**src/rtl/fpg8_mem_pkg.sv**
```systemverilog
`timescale 1ns/1ps
// fpg8_mem_pkg: definitions shared by the memory arbiter slice.
//   - default RAM address/data widths
//   - owner encoding reported on mem_arbiter.owner
//   - arbiter FSM state type and a state-to-owner helper
package fpg8_mem_pkg;

  localparam int DEF_ADDR_WIDTH = 12;
  localparam int DEF_DATA_WIDTH = 16;

  localparam logic [1:0] OWN_NONE = 2'b00;
  localparam logic [1:0] OWN_CPU  = 2'b01;
  localparam logic [1:0] OWN_DBG  = 2'b10;

  typedef enum logic [1:0] {
    ST_IDLE    = 2'd0,
    ST_CPU_OWN = 2'd1,
    ST_DBG_OWN = 2'd2
  } arb_state_e;

  // The owner code is a direct image of the state that recorded the last grant.
  function automatic logic [1:0] state_to_owner(input arb_state_e st);
    logic [1:0] own;
    case (st)
      ST_CPU_OWN: own = OWN_CPU;
      ST_DBG_OWN: own = OWN_DBG;
      default:    own = OWN_NONE;
    endcase
    return own;
  endfunction

endpackage

```
**src/rtl/sat_counter.sv**
```systemverilog
`timescale 1ns/1ps
// sat_counter: small saturating up-counter with synchronous clear.
// Ports:
//   clk, rst    : clock, asynchronous active-high reset
//   inc_i       : count up by one (held at LIMIT once reached)
//   clr_i       : return to zero; wins over inc_i
//   at_limit_o  : count equals LIMIT
module sat_counter #(
  parameter int WIDTH = 4,
  parameter int LIMIT = 4
) (
  input  logic clk,
  input  logic rst,
  input  logic inc_i,
  input  logic clr_i,
  output logic at_limit_o
);

  localparam logic [WIDTH-1:0] LIM = WIDTH'(LIMIT);

  logic [WIDTH-1:0] cnt_q;

  // Count register: clear has priority, increment stops at LIM.
  always_ff @(posedge clk or posedge rst) begin
    if (rst) begin
      cnt_q <= '0;
    end else if (clr_i) begin
      cnt_q <= '0;
    end else if (inc_i && (cnt_q != LIM)) begin
      cnt_q <= cnt_q + {{(WIDTH-1){1'b0}}, 1'b1};
    end else begin
      cnt_q <= cnt_q;
    end
  end

  assign at_limit_o = (cnt_q == LIM);

endmodule

```
**src/rtl/mem_arbiter.sv**
```systemverilog
`timescale 1ns/1ps
// mem_arbiter: shares one synchronous single-port RAM between the CPU memory
// path and a debug/loader port. CPU has priority; a starvation counter lets
// debug in after STARVE_LIMIT denied cycles; a bounded lock lets debug keep
// ownership for up to LOCK_MAX extra consecutive grants.
// Ports:
//   clk, reset                         : clock, asynchronous active-high reset
//   cpu_req/we/addr/wdata -> cpu_gnt   : CPU request, combinational grant
//   cpu_rvalid, cpu_rdata              : CPU read return (cycle after grant)
//   dbg_req/we/addr/wdata/lock, dbg_gnt, dbg_rvalid, dbg_rdata : debug port
//   ram_w_en/r_en/w_addr/r_addr/w_data : RAM drive (combinational)
//   ram_r_data                         : RAM read data, cycle after ram_r_en
//   owner                              : registered last-granted requester
module mem_arbiter
  import fpg8_mem_pkg::*;
#(
  parameter int ADDR_WIDTH   = DEF_ADDR_WIDTH,
  parameter int DATA_WIDTH   = DEF_DATA_WIDTH,
  parameter int STARVE_LIMIT = 4,
  parameter int LOCK_MAX     = 8
) (
  input  logic                  clk,
  input  logic                  reset,
  input  logic                  cpu_req,
  input  logic                  cpu_we,
  input  logic [ADDR_WIDTH-1:0] cpu_addr,
  input  logic [DATA_WIDTH-1:0] cpu_wdata,
  output logic                  cpu_gnt,
  output logic                  cpu_rvalid,
  output logic [DATA_WIDTH-1:0] cpu_rdata,
  input  logic                  dbg_req,
  input  logic                  dbg_we,
  input  logic [ADDR_WIDTH-1:0] dbg_addr,
  input  logic [DATA_WIDTH-1:0] dbg_wdata,
  input  logic                  dbg_lock,
  output logic                  dbg_gnt,
  output logic                  dbg_rvalid,
  output logic [DATA_WIDTH-1:0] dbg_rdata,
  output logic                  ram_w_en,
  output logic                  ram_r_en,
  output logic [ADDR_WIDTH-1:0] ram_w_addr,
  output logic [ADDR_WIDTH-1:0] ram_r_addr,
  output logic [DATA_WIDTH-1:0] ram_w_data,
  input  logic [DATA_WIDTH-1:0] ram_r_data,
  output logic [1:0]            owner
);

  arb_state_e state_q, state_d;
  logic [1:0] owner_q;
  logic       cpu_rvalid_q, dbg_rvalid_q;

  logic starve_at_limit, lock_at_limit;
  logic lock_grant, cpu_win, dbg_win;
  logic any_gnt, sel_we;

  // Grant decision: locked debug continuation, then CPU priority with the
  // starvation override, then the sole requester.
  always_comb begin
    lock_grant = 1'b0;
    cpu_win    = 1'b0;
    dbg_win    = 1'b0;
    if ((state_q == ST_DBG_OWN) && dbg_lock && dbg_req && !lock_at_limit) begin
      lock_grant = 1'b1;
      dbg_win    = 1'b1;
    end else if (cpu_req && dbg_req) begin
      if (starve_at_limit) begin
        dbg_win = 1'b1;
      end else begin
        cpu_win = 1'b1;
      end
    end else if (cpu_req) begin
      cpu_win = 1'b1;
    end else if (dbg_req) begin
      dbg_win = 1'b1;
    end else begin
      cpu_win = 1'b0;
    end
  end

  // Grants are suppressed for as long as reset is asserted.
  assign cpu_gnt = cpu_win && !reset;
  assign dbg_gnt = dbg_win && !reset;
  assign any_gnt = cpu_gnt || dbg_gnt;

  // RAM drive: the granted requester's fields, CPU fields when idle.
  always_comb begin
    if (dbg_gnt) begin
      ram_w_addr = dbg_addr;
      ram_w_data = dbg_wdata;
      sel_we     = dbg_we;
    end else begin
      ram_w_addr = cpu_addr;
      ram_w_data = cpu_wdata;
      sel_we     = cpu_we;
    end
  end

  assign ram_r_addr = ram_w_addr;
  assign ram_w_en   = any_gnt && sel_we;
  assign ram_r_en   = any_gnt && !sel_we;

  // Next state records the winner; a cycle without any request goes idle.
  always_comb begin
    if (dbg_gnt) begin
      state_d = ST_DBG_OWN;
    end else if (cpu_gnt) begin
      state_d = ST_CPU_OWN;
    end else begin
      state_d = ST_IDLE;
    end
  end

  // FSM plus registered owner and read-return flags. The rvalid pair acts as
  // the return tag: exactly one is set the cycle after a granted read, and
  // reset drops any read still in flight.
  always_ff @(posedge clk or posedge reset) begin
    if (reset) begin
      state_q      <= ST_IDLE;
      owner_q      <= OWN_NONE;
      cpu_rvalid_q <= 1'b0;
      dbg_rvalid_q <= 1'b0;
    end else begin
      state_q      <= state_d;
      owner_q      <= state_to_owner(state_d);
      cpu_rvalid_q <= cpu_gnt && !cpu_we;
      dbg_rvalid_q <= dbg_gnt && !dbg_we;
    end
  end

  assign owner      = owner_q;
  assign cpu_rvalid = cpu_rvalid_q;
  assign dbg_rvalid = dbg_rvalid_q;
  assign cpu_rdata  = ram_r_data;
  assign dbg_rdata  = ram_r_data;

  // Starvation: counts denied debug-request cycles; any debug grant or a
  // dropped request restarts the count.
  sat_counter #(
    .WIDTH (4),
    .LIMIT (STARVE_LIMIT)
  ) u_starve_cnt (
    .clk        (clk),
    .rst        (reset),
    .inc_i      (dbg_req && !dbg_gnt),
    .clr_i      (dbg_gnt || !dbg_req),
    .at_limit_o (starve_at_limit)
  );

  // Lock: counts grants won through the lock rule; any other grant or an
  // idle state starts a fresh burst.
  sat_counter #(
    .WIDTH (4),
    .LIMIT (LOCK_MAX)
  ) u_lock_cnt (
    .clk        (clk),
    .rst        (reset),
    .inc_i      (lock_grant && dbg_gnt),
    .clr_i      ((state_q == ST_IDLE) || (any_gnt && !lock_grant)),
    .at_limit_o (lock_at_limit)
  );

endmodule

```
**config.mk**
```make
export PLATFORM = ihp-sg13g2
export DESIGN_NAME = mem_arbiter
export DESIGN_NICKNAME = d
export VERILOG_FILES = /design/src/rtl/fpg8_mem_pkg.sv /design/src/rtl/sat_counter.sv /design/src/rtl/mem_arbiter.sv
export SDC_FILE = /design/constraint.sdc
export NUM_CORES = 1
export LEC_CHECK = 0
export BUFFER_PORTS_ARGS = -buffer_cell sg13g2_buf_4
export CAP_MARGIN = 5
export CORE_MARGIN = 20
export CORE_UTILIZATION = 35
export DETAILED_ROUTE_END_ITERATION = 7
export GPL_TIMING_DRIVEN = 0
export PLACE_DENSITY = 0.81
export SYNTH_ARGS = -nofsm -noshare
export SYNTH_HDL_FRONTEND = slang
export SYNTH_SLANG_ARGS = --single-unit
```
**constraint.sdc**
```tcl
create_clock -name clk -period 1.35 [get_ports clk]
set_clock_uncertainty 0.05 [all_clocks]
set_input_delay 0.135 -clock clk [delete_from_list [all_inputs] [get_ports clk]]
set_output_delay 0.135 -clock clk [all_outputs]
set_load 0.05 [all_outputs]
```
==> impl_metrics.yaml, run 1 <==
yosys:
  mappedNetlistArea_sq_um: 1980
  synth_cells: 137
  synth-seq-cells: 12
  yosys.area.top_type: "dfrbpq_1"
  ys_warn_count: 1
  synth_top_area_frac: 0.297
  synth.distinct_cells: 27
  yosysSeqAreaShare: 0.297
  synthTopCellsByArea: "dfrbpq_1 30%, mux2_1 26%, buf_1 16%, buf_8 3.6%, nor2_1 2.9%"
  synth.avg_cell_area_sq_um: 14.4
  syn-num-nets: 216
clocking:
  numCtsBuffers: 3
  cts-hold-fix-buffers: 0
  cts_sinks: 12
  htreeDepth: 1
  clk_path_buf_depth: 2
  cts_root_buffer: "buf_4"
status:
  haltStage: "global routing"
  status: "did not finish"
  first-error: "[ERROR DPL-0038] Utilization greater than 100%, impossible to legalize"
place:
  dpl_cell_area_sq_um: 4310
  dp_hpwl_um: 8150
  io_buffers: 142
  routabilityCongestion: 0.603
sta:
  grt-worst-endpoint: "ram_w_addr[0]"
  worst-ep-kind: "output port"
floorplan:
  start_util: 0.368
  die-width_um: 115
  io_pins: 159
  die_height_um: 115
  rows: 19
grt:
  grt_max_degree: 9
[cells in the mapped netlist]
cell type  count
a21o_1         2
a21oi_1        2
a22oi_1        1
and2_1         1
and3_1         1
buf_1         44
buf_4          1
buf_8          3
dfrbpq_1      12
inv_1          6
inv_4          1
mux2_1        28
nand2_1        4
nand2b_1       2
nand3_1        2
nand3b_1       1
nand4_1        2
nor2_1         8
nor2b_1        1
nor3_1         2
nor4_2         1
o21ai_1        2
or2_1          2
or3_1          1
or4_1          1
xnor2_1        3
xor2_1         3
[through the flow]
stage                     cells  setup WS [ns]  setup TNS, ns  utilization  hold slack, ns
after CTS                   307         -0.182          -5.63        0.940          0.0623
after floorplan             137        -0.0616         -0.187            -           0.149
after global placement      279        -0.0293         -0.198        0.794           0.245
after detailed placement    284         -0.248          -6.19        0.801           0.243
[kinds of logic after synthesis]
logic type	after synthesis	share of synthesized area
buffers and inverters	55	0.227
AND/OR/NAND/NOR	29	0.139
multiplexers	28	0.257
flip-flops	12	0.297
AO/OA/AOI/OAI	7	0.0367
XOR/XNOR	6	0.0440
[repair_timing]
action                                  4_1_cts
gates resized for setup                      49
setup buffers                                20
pin swaps                                     8
endpoints found under the setup margin       43
gates cloned                                  0
==> run 2: changes to the inputs <==
Settings changed: CORE_AREA from default to 20 20 111 114, CORE_MARGIN 20 to default, CORE_UTILIZATION 35 to default, DIE_AREA from default to 0 0 131 134, PLACE_DENSITY 0.81 to default, PLACE_DENSITY_LB_ADDON from default to 0.15.
==> run 2 against run 1 <==
Effect of this change: the flow now finishes, with violations (negative setup slack); synthesized cell count unchanged; synthesized area unchanged.
==> impl_metrics.yaml, run 2 <==
status:
  status: "finished with violations"
  violations: "negative setup slack"
detailed_routing:
  wl_um: 9010
  via_per_inst: 4.51
  route.detailed.drc: 0
  firstDrtPassIters: 4
  vias: 1385
  metal4_length_um: 34
  wl_per_cell_um: 29.4
  ant_nets: 0
  drt-metal2-wl_um: 4590
  drtIter0Drc: 78
  dr_wl_metal3_um: 4390
place:
  routabilityCongestion: 0.615
  io_buffers: 142
  dp_hpwl_um: 7730
  dp.cells: 284
grt:
  grt_pass1_wl_um: 12800
  antenna_found_initial: 0
  gr-total-overflow: 0
  grt_pass1_vias: 1447
  grt_max_degree: 9
  grtUsageTotal: 0.0676
yosys:
  synth_cells: 137
  synthFlopType: "dfrbpq_1"
  synth.distinct_cells: 27
  ys_warn_count: 1
  synth-seq-cells: 12
  synthTopCellsByArea: "dfrbpq_1 30%, mux2_1 26%, buf_1 16%, buf_8 3.6%, nor2_1 2.9%"
  synth_top_area_frac: 0.297
  yosys.area.top_type: "dfrbpq_1"
  yosysSeqAreaShare: 0.297
  syn-num-nets: 216
  mappedNetlistArea_sq_um: 1980
  synth.top_cells.by_count: "44 x buf_1, 28 x mux2_1, 12 x dfrbpq_1"
  synth.avg_cell_area_sq_um: 14.4
  synth.most_common_cell: "buf_1"
run:
  max-cap-violations: 0
clocking:
  numCtsBuffers: 3
  insertion_delay_ns: 0.17
  clk_path_buf_depth: 2
  cts_sinks: 12
  cts_tree: "done"
  cts-hold-fix-buffers: 0
  cts_root_buffer: "buf_4"
  htreeDepth: 1
  clk_pin_slew_ns: 0.04
hold_path:
  hp-start: "dbg_we"
  min_path_type: "in2reg"
  hold_path_depth: 2
critical_path:
  crit_start: "u_lock_cnt.cnt_q[0]"
  critical_path_class: "reg2out"
  crit_arrival_ns: 1.33
  crit_path_frequent_cell: "buf_8"
  critPathTopFamily: "buffers and inverters"
  path_depth: 8
  cp-start-kind: "flip-flop"
  crit_chain: "or4_1 > a22oi_1 > buf_8 > buf_8 > buf_16 > mux2_2 > buf_2 > buf_8"
  max_stage_delay_ns: 0.21
  worstPathRequired_ns: 1.16
  cp-end-kind: "output pin"
  reg2reg_depth: 8
  crit_buf_inv: 5
  critPathSlowestCell: "or4_1"
  rr_startpoint: "u_lock_cnt.cnt_q[0]"
  cp_max_fo: 8
sta:
  fin_crit_sh: 1.12
  hold_violations: 0
  relSlewSlack: 0.910
  worst_slack_ns: -0.163
  rsz0062_at_grt: "yes"
  fin_tns_setup_ns: -4.48
  setup-violations-final: 43
  fmax_mhz: 661
  timing.hold.ws_ns: 0.0541
  worst_pin_slew_ns: 0.226
  min_period_ns: 1.51
  drv_slew: 0
  drv_fanout: 0
finish:
  reg.largest.list: "u_lock_cnt.cnt_q x4, u_starve_cnt.cnt_q x4"
  fillers: 412
  layout_common_cells: "122 x buf_4, 49 x buf_1, 27 x buf_8"
  final_common_cell: "buf_4"
  area_growth_pct: 164
  drive_gt1_frac: 0.635
  num_antenna_cells: 0
  nNetsFinal: 387
  instances_no_fill: 307
power_and_ir_drop:
  power_switching_share: 0.311
  power.leakage_nw: 263
  internal_power_mw: 1.07
  p_seq_frac: 0.325
  power.share.clock: 0.105
  combPwrFrac: 0.570
  powerDensity_nw_per_um2: 297
  vdd_drop_max_mv: 2.77
  switchingPower_mw: 0.482
floorplan:
  die-width_um: 131
  io_pins: 159
  fp.coreArea_sq_um: 8230
  die_height_um: 134
  rows: 24
  nWellTaps: 0
  start_util: 0.240
  die-area_sq_um: 17600
[run 2: cell counts after synthesis]
Identical to the previous run, type by type.
[run 2: per-stage QoR]
step	worst slack, ns	power [mW]	utilization	area (sq um)
4_1_cts	-0.180	1.53	0.610	5020
3_3_place_gp	-0.0612	1.23	0.519	4270
2_1_floorplan	-0.0616	0.933	-	2210
3_5_place_dp	-0.264	1.24	0.523	4310
6_report	-0.163	1.55	0.634	5220
5_1_grt	-0.236	1.60	0.634	5220
[run 2: area by class of cell]
cell class	instances	area (sq um)	area share
timing repair buffer	166	2910	0.557
multi-input combinational	70	973	0.186
buffer	48	639	0.122
sequential	12	601	0.115
clock buffer	4	50.8	0.00973
inverter	7	50.8	0.00973
[run 2: power by group through the flow]
stage	Sequential [mW]	Combinational, mW	Clock [mW]
2_1_floorplan	0.516	0.418	0
3_3_place_gp	0.509	0.725	0
3_5_place_dp	0.509	0.731	0
4_1_cts	0.503	0.861	0.166
5_1_grt	0.504	0.915	0.184
6_report	0.504	0.885	0.162
[run 2: path summary, 6_finish.rpt]
check	to	slack [ns]
max	ram_w_addr[0]	-0.16
min	dbg_rvalid	0.05
max reg2reg	cpu_rvalid	0.10
min reg2reg	u_starve_cnt.cnt_q[0]	0.24
max in group asynchronous	u_lock_cnt.cnt_q[3]	0.82
min in group asynchronous	u_starve_cnt.cnt_q[0]	0.30
[run 2: per-layer routing]
metal | track usage | up-vias | share of wire
Metal1 | - | 764 | -
Metal4 | 0.000549 | 0 | 0.0038
Metal3 | 0.114 | 6 | 0.49
Metal5 | 0 | - | 0
Metal2 | 0.163 | 615 | 0.51
[run 2: cell families (layout without fill, tap and decap cells)]
kind of cell	count (synthesis)	count (layout)	synth area share
flops	12	12	0.297
compound gates	7	7	0.0367
mux	28	28	0.257
buf+inv	55	225	0.227
simple gates	29	29	0.139
xor+xnor	6	6	0.0440
[run 2: what timing repair did]
action	4_1_cts	5_1_grt
setup endpoints to repair	43	44
hold endpoints to repair	0	0
cloned	0	0
gates resized for setup	48	19
pin swaps	4	5
setup buffers	11	8
Note: power is estimated with default switching activity, not from simulation.
==> run 3: changes to the inputs <==
Settings changed: SYNTH_HIERARCHICAL from default to 1.
==> run 3 against run 2 <==
Effect of this change: the flow still finishes with violations (negative setup slack); via count is 3.3% higher; wire length is 4.7% higher; sequential share of layout area up 0.22 points; die area stayed put.
==> impl_metrics.yaml, run 3 <==
status:
  status: "finished with violations"
  violations: "negative setup slack"
floorplan:
  start_util: 0.254
  nWellTaps: 0
  rows: 24
  die-width_um: 131
  die-area_sq_um: 17600
  die_height_um: 134
  io_pins: 159
  fp.coreArea_sq_um: 8230
yosys:
  synthTopCellsByArea: "dfrbpq_1 28%, mux2_1 24%, buf_1 15%, nor2_1 4.5%, xor2_1 4.2%"
  synth.top_cells.by_count: "44 x buf_1, 28 x mux2_1, 13 x nor2_1"
  yosysSeqAreaShare: 0.282
  synth.distinct_cells: 22
  synth.most_common_cell: "buf_1"
  synthFlopType: "dfrbpq_1"
  yosys.area.top_type: "dfrbpq_1"
  synth_top_area_frac: 0.282
  ys_warn_count: 5
  mappedNetlistArea_sq_um: 2090
  synth_cells: 152
  syn-num-nets: 231
  synth-seq-cells: 12
  synth.avg_cell_area_sq_um: 13.7
place:
  io_buffers: 142
  routabilityCongestion: 0.631
  dp_hpwl_um: 8150
  preCtsSetupSlack_ns: -0.337
sta:
  setup-violations-final: 42
  worst_pin_slew_ns: 0.290
  drv_slew: 0
  hold_violations: 0
  worst_slack_ns: -0.212
  drv_fanout: 0
  timing.hold.ws_ns: 0.112
  fmax_mhz: 640
  fin_crit_sh: 1.16
  min_period_ns: 1.56
  relSlewSlack: 0.884
  rsz0062_at_grt: "yes"
clocking:
  clk_path_buf_depth: 2
  insertion_delay_ns: 0.17
  cts_root_buffer: "buf_4"
  cts-hold-fix-buffers: 0
  cts_tree: "done"
  cts_sinks: 12
  clk_pin_slew_ns: 0.05
  htreeDepth: 1
  numCtsBuffers: 3
grt:
  grt_pass1_wl_um: 13100
  grtUsageTotal: 0.0706
  grt_max_degree: 9
  grt-busiest-layer: "Metal2"
  metal4_usage: 0
  antenna_found_initial: 0
  gr-total-overflow: 0
  gr-usage-metal3: 0.114
  metal2_usage: 0.177
  grt_pass1_vias: 1532
power_and_ir_drop:
  power.leakage_nw: 266
  powerDensity_nw_per_um2: 287
  vdd_drop_max_mv: 2.30
  p_total_mw: 1.46
detailed_routing:
  drtIter0Drc: 55
  wl_per_cell_um: 29.3
  vias: 1431
  wl_um: 9430
  via_per_inst: 4.44
  ant_nets: 0
  firstDrtPassIters: 4
  route.detailed.drc: 0
critical_path:
  rrSetupSlack_ns: 0.07
  crit_arrival_ns: 1.38
  critical_path_class: "reg2out"
  cp-end-kind: "output pin"
  reg2reg_depth: 8
  worstPathRequired_ns: 1.16
  rr_startpoint: "u_lock_cnt/cnt_q[1]"
  cp_max_fo: 8
  reg2reg_to: "u_lock_cnt/cnt_q[3]"
  cp-start-kind: "flip-flop"
hold_path:
  hp-start: "cpu_req"
  hold_path_depth: 3
  min_path_type: "in2reg"
  whs_endpoint: "owner[0]"
finish:
  fin_util: 0.621
  fillers: 422
  final_common_cell: "buf_4"
  nNetsFinal: 402
  drive_gt1_frac: 0.637
  area_growth_pct: 145
  layout_common_cells: "127 x buf_4, 46 x buf_1, 35 x buf_8"
  num_antenna_cells: 0
run:
  max-cap-violations: 0
run 3: routing by layer:
metal | wire length, um | part of all wire
Metal5 | 0 | 0
Metal3 | 4220 | 0.45
Metal2 | 5200 | 0.55
Metal4 | 10 | 0.0011
run 3: timing repair:
action	in CTS	in global routing
resized for setup	56	23
setup buffers	11	13
pin swaps	5	3
setup endpoints to repair	47	46
run 3: per-stage QoR:
stage	instance area, sq um	TNS [ns]	instances
CTS	4900	-8.84	312
global placement	4260	-1.06	294
detailed placement	4280	-9.19	297
floorplan	2200	0	152
global route	5110	-10.88	322
finish	5110	-6.98	322
run 3: cells by family after synthesis:
kind of cell,Yosys count,share of synthesized area
AO/OA/AOI/OAI,11,0.0574
AND/OR/NAND/NOR,40,0.168
multiplexers,28,0.243
flip-flops,12,0.282
XOR/XNOR,6,0.0417
buffers and inverters,55,0.208
run 3: area by class of cell:
type,instances,area [sq um],area share
sequential,12,599,0.117
inverter,8,43.5,0.00852
clock buffer,4,50.8,0.00994
buffer,46,454,0.0888
timing repair buffer,167,2830,0.555
multi-input combinational,85,1130,0.221
run 3: worst max-delay path by stage:
| stage | start | end | slack (ns) |
|---|---|---|---|
| after floorplan | u_starve_cnt/cnt_q[1] | ram_w_addr[4] | 0.004 |
| after global placement | u_starve_cnt/cnt_q[1] | ram_w_addr[1] | -0.08 |
| after detailed placement | u_starve_cnt/cnt_q[1] | ram_w_addr[7] | -0.34 |
| after CTS | u_starve_cnt/cnt_q[1] | ram_w_addr[3] | -0.27 |
| after global routing | u_starve_cnt/cnt_q[1] | ram_w_addr[5] | -0.30 |
| final | u_starve_cnt/cnt_q[1] | ram_w_addr[5] | -0.21 |
run 3: critical path, cell delays in order, from the launching register on:
cell,delay (ns)
dfrbpq_2,0.19
nand2b_1,0.10
nor3_2,0.10
nand2b_2,0.12
a21oi_2,0.03
nor2_2,0.11
buf_8,0.11
buf_16,0.07
mux2_2,0.19
buf_4,0.09
buf_8,0.08
run 3: power breakdown:
| part | internal [mW] | switching, mW |
|---|---|---|
| Combinational | 0.416 | 0.386 |
| Clock | 0.0902 | 0.0782 |
| Sequential | 0.489 | 0.00431 |
| Total | 0.995 | 0.468 |
==> run 4: changes to the inputs <==
Settings changed: CORE_AREA 20 20 111 114 to 35 35 126 129, DIE_AREA 0 0 131 134 to 0 0 161 164.
==> run 4 against run 3 <==
Effect of this change: the run still ends with negative setup slack unresolved; core utilization fell by 0.26 points; flip-flop and latch count did not move; total power rose by 0.85%; wire length rose by 25%; register-to-register slack barely moved; first-iteration DRC count rose by 9.1%; clock-buffer cell count did not move; setup slack improved by 0.022 ns; combinational power rose by 1%; critical path type unchanged; critical endpoint is now ram_w_addr[2].
==> impl_metrics.yaml, run 4 (synthesis results as in run 3) <==
status:
  status: "finished with violations"
  violations: "negative setup slack"
critical_path:
  crit_arrival_ns: 1.35
  critPathSlowestCell: "dfrbpq_2"
  cp-start-kind: "flip-flop"
  critical_path_class: "reg2out"
  crit_chain: "nand2b_2 > nor3_2 > nand2b_2 > a21oi_2 > nor2_2 > buf_8 > buf_16 > mux2_2 > buf_8 > buf_16"
  max_stage_delay_ns: 0.19
  crit_buf_inv: 4
  critPathTopFamily: "simple AND/OR/NAND/NOR gates"
  cp-end-kind: "output pin"
  worstPathRequired_ns: 1.16
  cp_max_fo: 8
finish:
  instances_no_fill: 316
  num_antenna_cells: 0
  final_common_cell: "buf_4"
  layout_common_cells: "127 x buf_4, 42 x buf_1, 32 x buf_8"
  nNetsFinal: 396
  area_growth_pct: 144
  fin_util: 0.618
  drive_gt1_frac: 0.636
detailed_routing:
  vias: 1500
  route.detailed.drc: 0
  via_per_inst: 4.75
  drtIter0Drc: 60
  ant_nets: 0
  wl_um: 11800
  wl_per_cell_um: 37.4
  firstDrtPassIters: 4
floorplan:
  die-area_sq_um: 26400
  nWellTaps: 0
  die_height_um: 164
  start_util: 0.254
  rows: 24
  die-width_um: 161
  fp.coreArea_sq_um: 8230
  io_pins: 159
clocking:
  insertion_delay_ns: 0.17
  cts_tree: "done"
  cts-hold-fix-buffers: 0
  htreeDepth: 1
  cts_sinks: 12
  clk_path_buf_depth: 2
  clk_pin_slew_ns: 0.05
  numCtsBuffers: 3
  cts_root_buffer: "buf_4"
grt:
  gr-total-overflow: 0
  grt_pass1_wl_um: 15300
  grt_pass1_vias: 1574
  antenna_found_initial: 0
  grt_max_degree: 9
  grtUsageTotal: 0.0575
sta:
  min_period_ns: 1.54
  relSlewSlack: 0.885
  setup-violations-final: 42
  rsz0062_at_grt: "yes"
  fin_crit_sh: 1.14
  hold_violations: 0
  drv_fanout: 0
  drv_slew: 0
  fmax_mhz: 649
  worst_slack_ns: -0.190
  worst_pin_slew_ns: 0.287
place:
  dp_hpwl_um: 10500
  dp.cells: 297
  routabilityCongestion: 0.643
  io_buffers: 142
power_and_ir_drop:
  powerDensity_nw_per_um2: 290
  p_total_mw: 1.48
  vdd_drop_max_mv: 3.46
  power.leakage_nw: 266
run:
  max-cap-violations: 0
hold_path:
  min_path_type: "in2reg"
==> run 4: area by class of cell <==
class | count | area [sq um]
inverters | 8 | 43.5
clock buffers | 4 | 50.8
plain buffers | 46 | 463
flip-flops and latches | 12 | 597
multi-input cells | 85 | 1130
repair buffers | 161 | 2810
fillers | 424 | 3140
==> run 4: metrics by stage <==
stage,setup slack [ns],area (sq um),hold slack (ns),setup TNS [ns]
after floorplan,0.00435,2200,0.211,0
after global placement,-0.0869,4260,0.271,-1.19
after detailed placement,-0.326,4280,0.281,-7.90
after CTS,-0.235,4960,0.108,-8.54
after global routing,-0.289,5090,0.125,-10.62
final,-0.190,5090,0.124,-6.69
==> run 4: metal layers <==
metal / track usage / wire length (um) / vias up
Metal1: - / - / 797
Metal2: 0.144 / 6560 / 697
Metal3: 0.0921 / 5260 / 6
Metal4: 0 / 13 / 0
Metal5: 0 / 0 / -
==> run 4: worst paths after layout <==
path / startpoint / end / slack, ns / depth (start not counted)
setup / recovery: u_starve_cnt/cnt_q[1] / ram_w_addr[2] / -0.19 / 10
hold / removal: cpu_we / cpu_rvalid / 0.12 / 3
min in group asynchronous: reset / u_lock_cnt/cnt_q[2] / 0.21 / 2
hold reg to reg: u_lock_cnt/cnt_q[3] / u_lock_cnt/cnt_q[3] / 0.30 / 2
setup reg to reg: u_lock_cnt/cnt_q[1] / u_lock_cnt/cnt_q[3] / 0.07 / 9
max in group asynchronous: reset / dbg_rvalid / 0.98 / 2
==> run 4: power by group <==
group	internal, mW	switching (mW)	total [mW]
Clock	0.0902	0.0794	0.170
Combinational	0.417	0.396	0.813
Sequential	0.489	0.00458	0.493
Total	0.996	0.480	1.48
==> run 4: what timing repair did <==
action / in CTS / in global routing
cloned: 0 / 0
endpoints found under the setup margin: 46 / 47
resized for setup: 54 / 19
setup buffers: 12 / 5
pin swaps: 6 / 4
==> run 4: worst register-to-register path, stage delays in order (launching register included) <==
cell and delay, ns:
dfrbpq_2 0.21, nor2_2 0.04, nand2_2 0.04, nor2_2 0.04, nand2b_1 0.10, buf_1 0.08, nor3_1 0.25, nand4_1 0.19
xor2_1 0.12, nor2_1 0.06
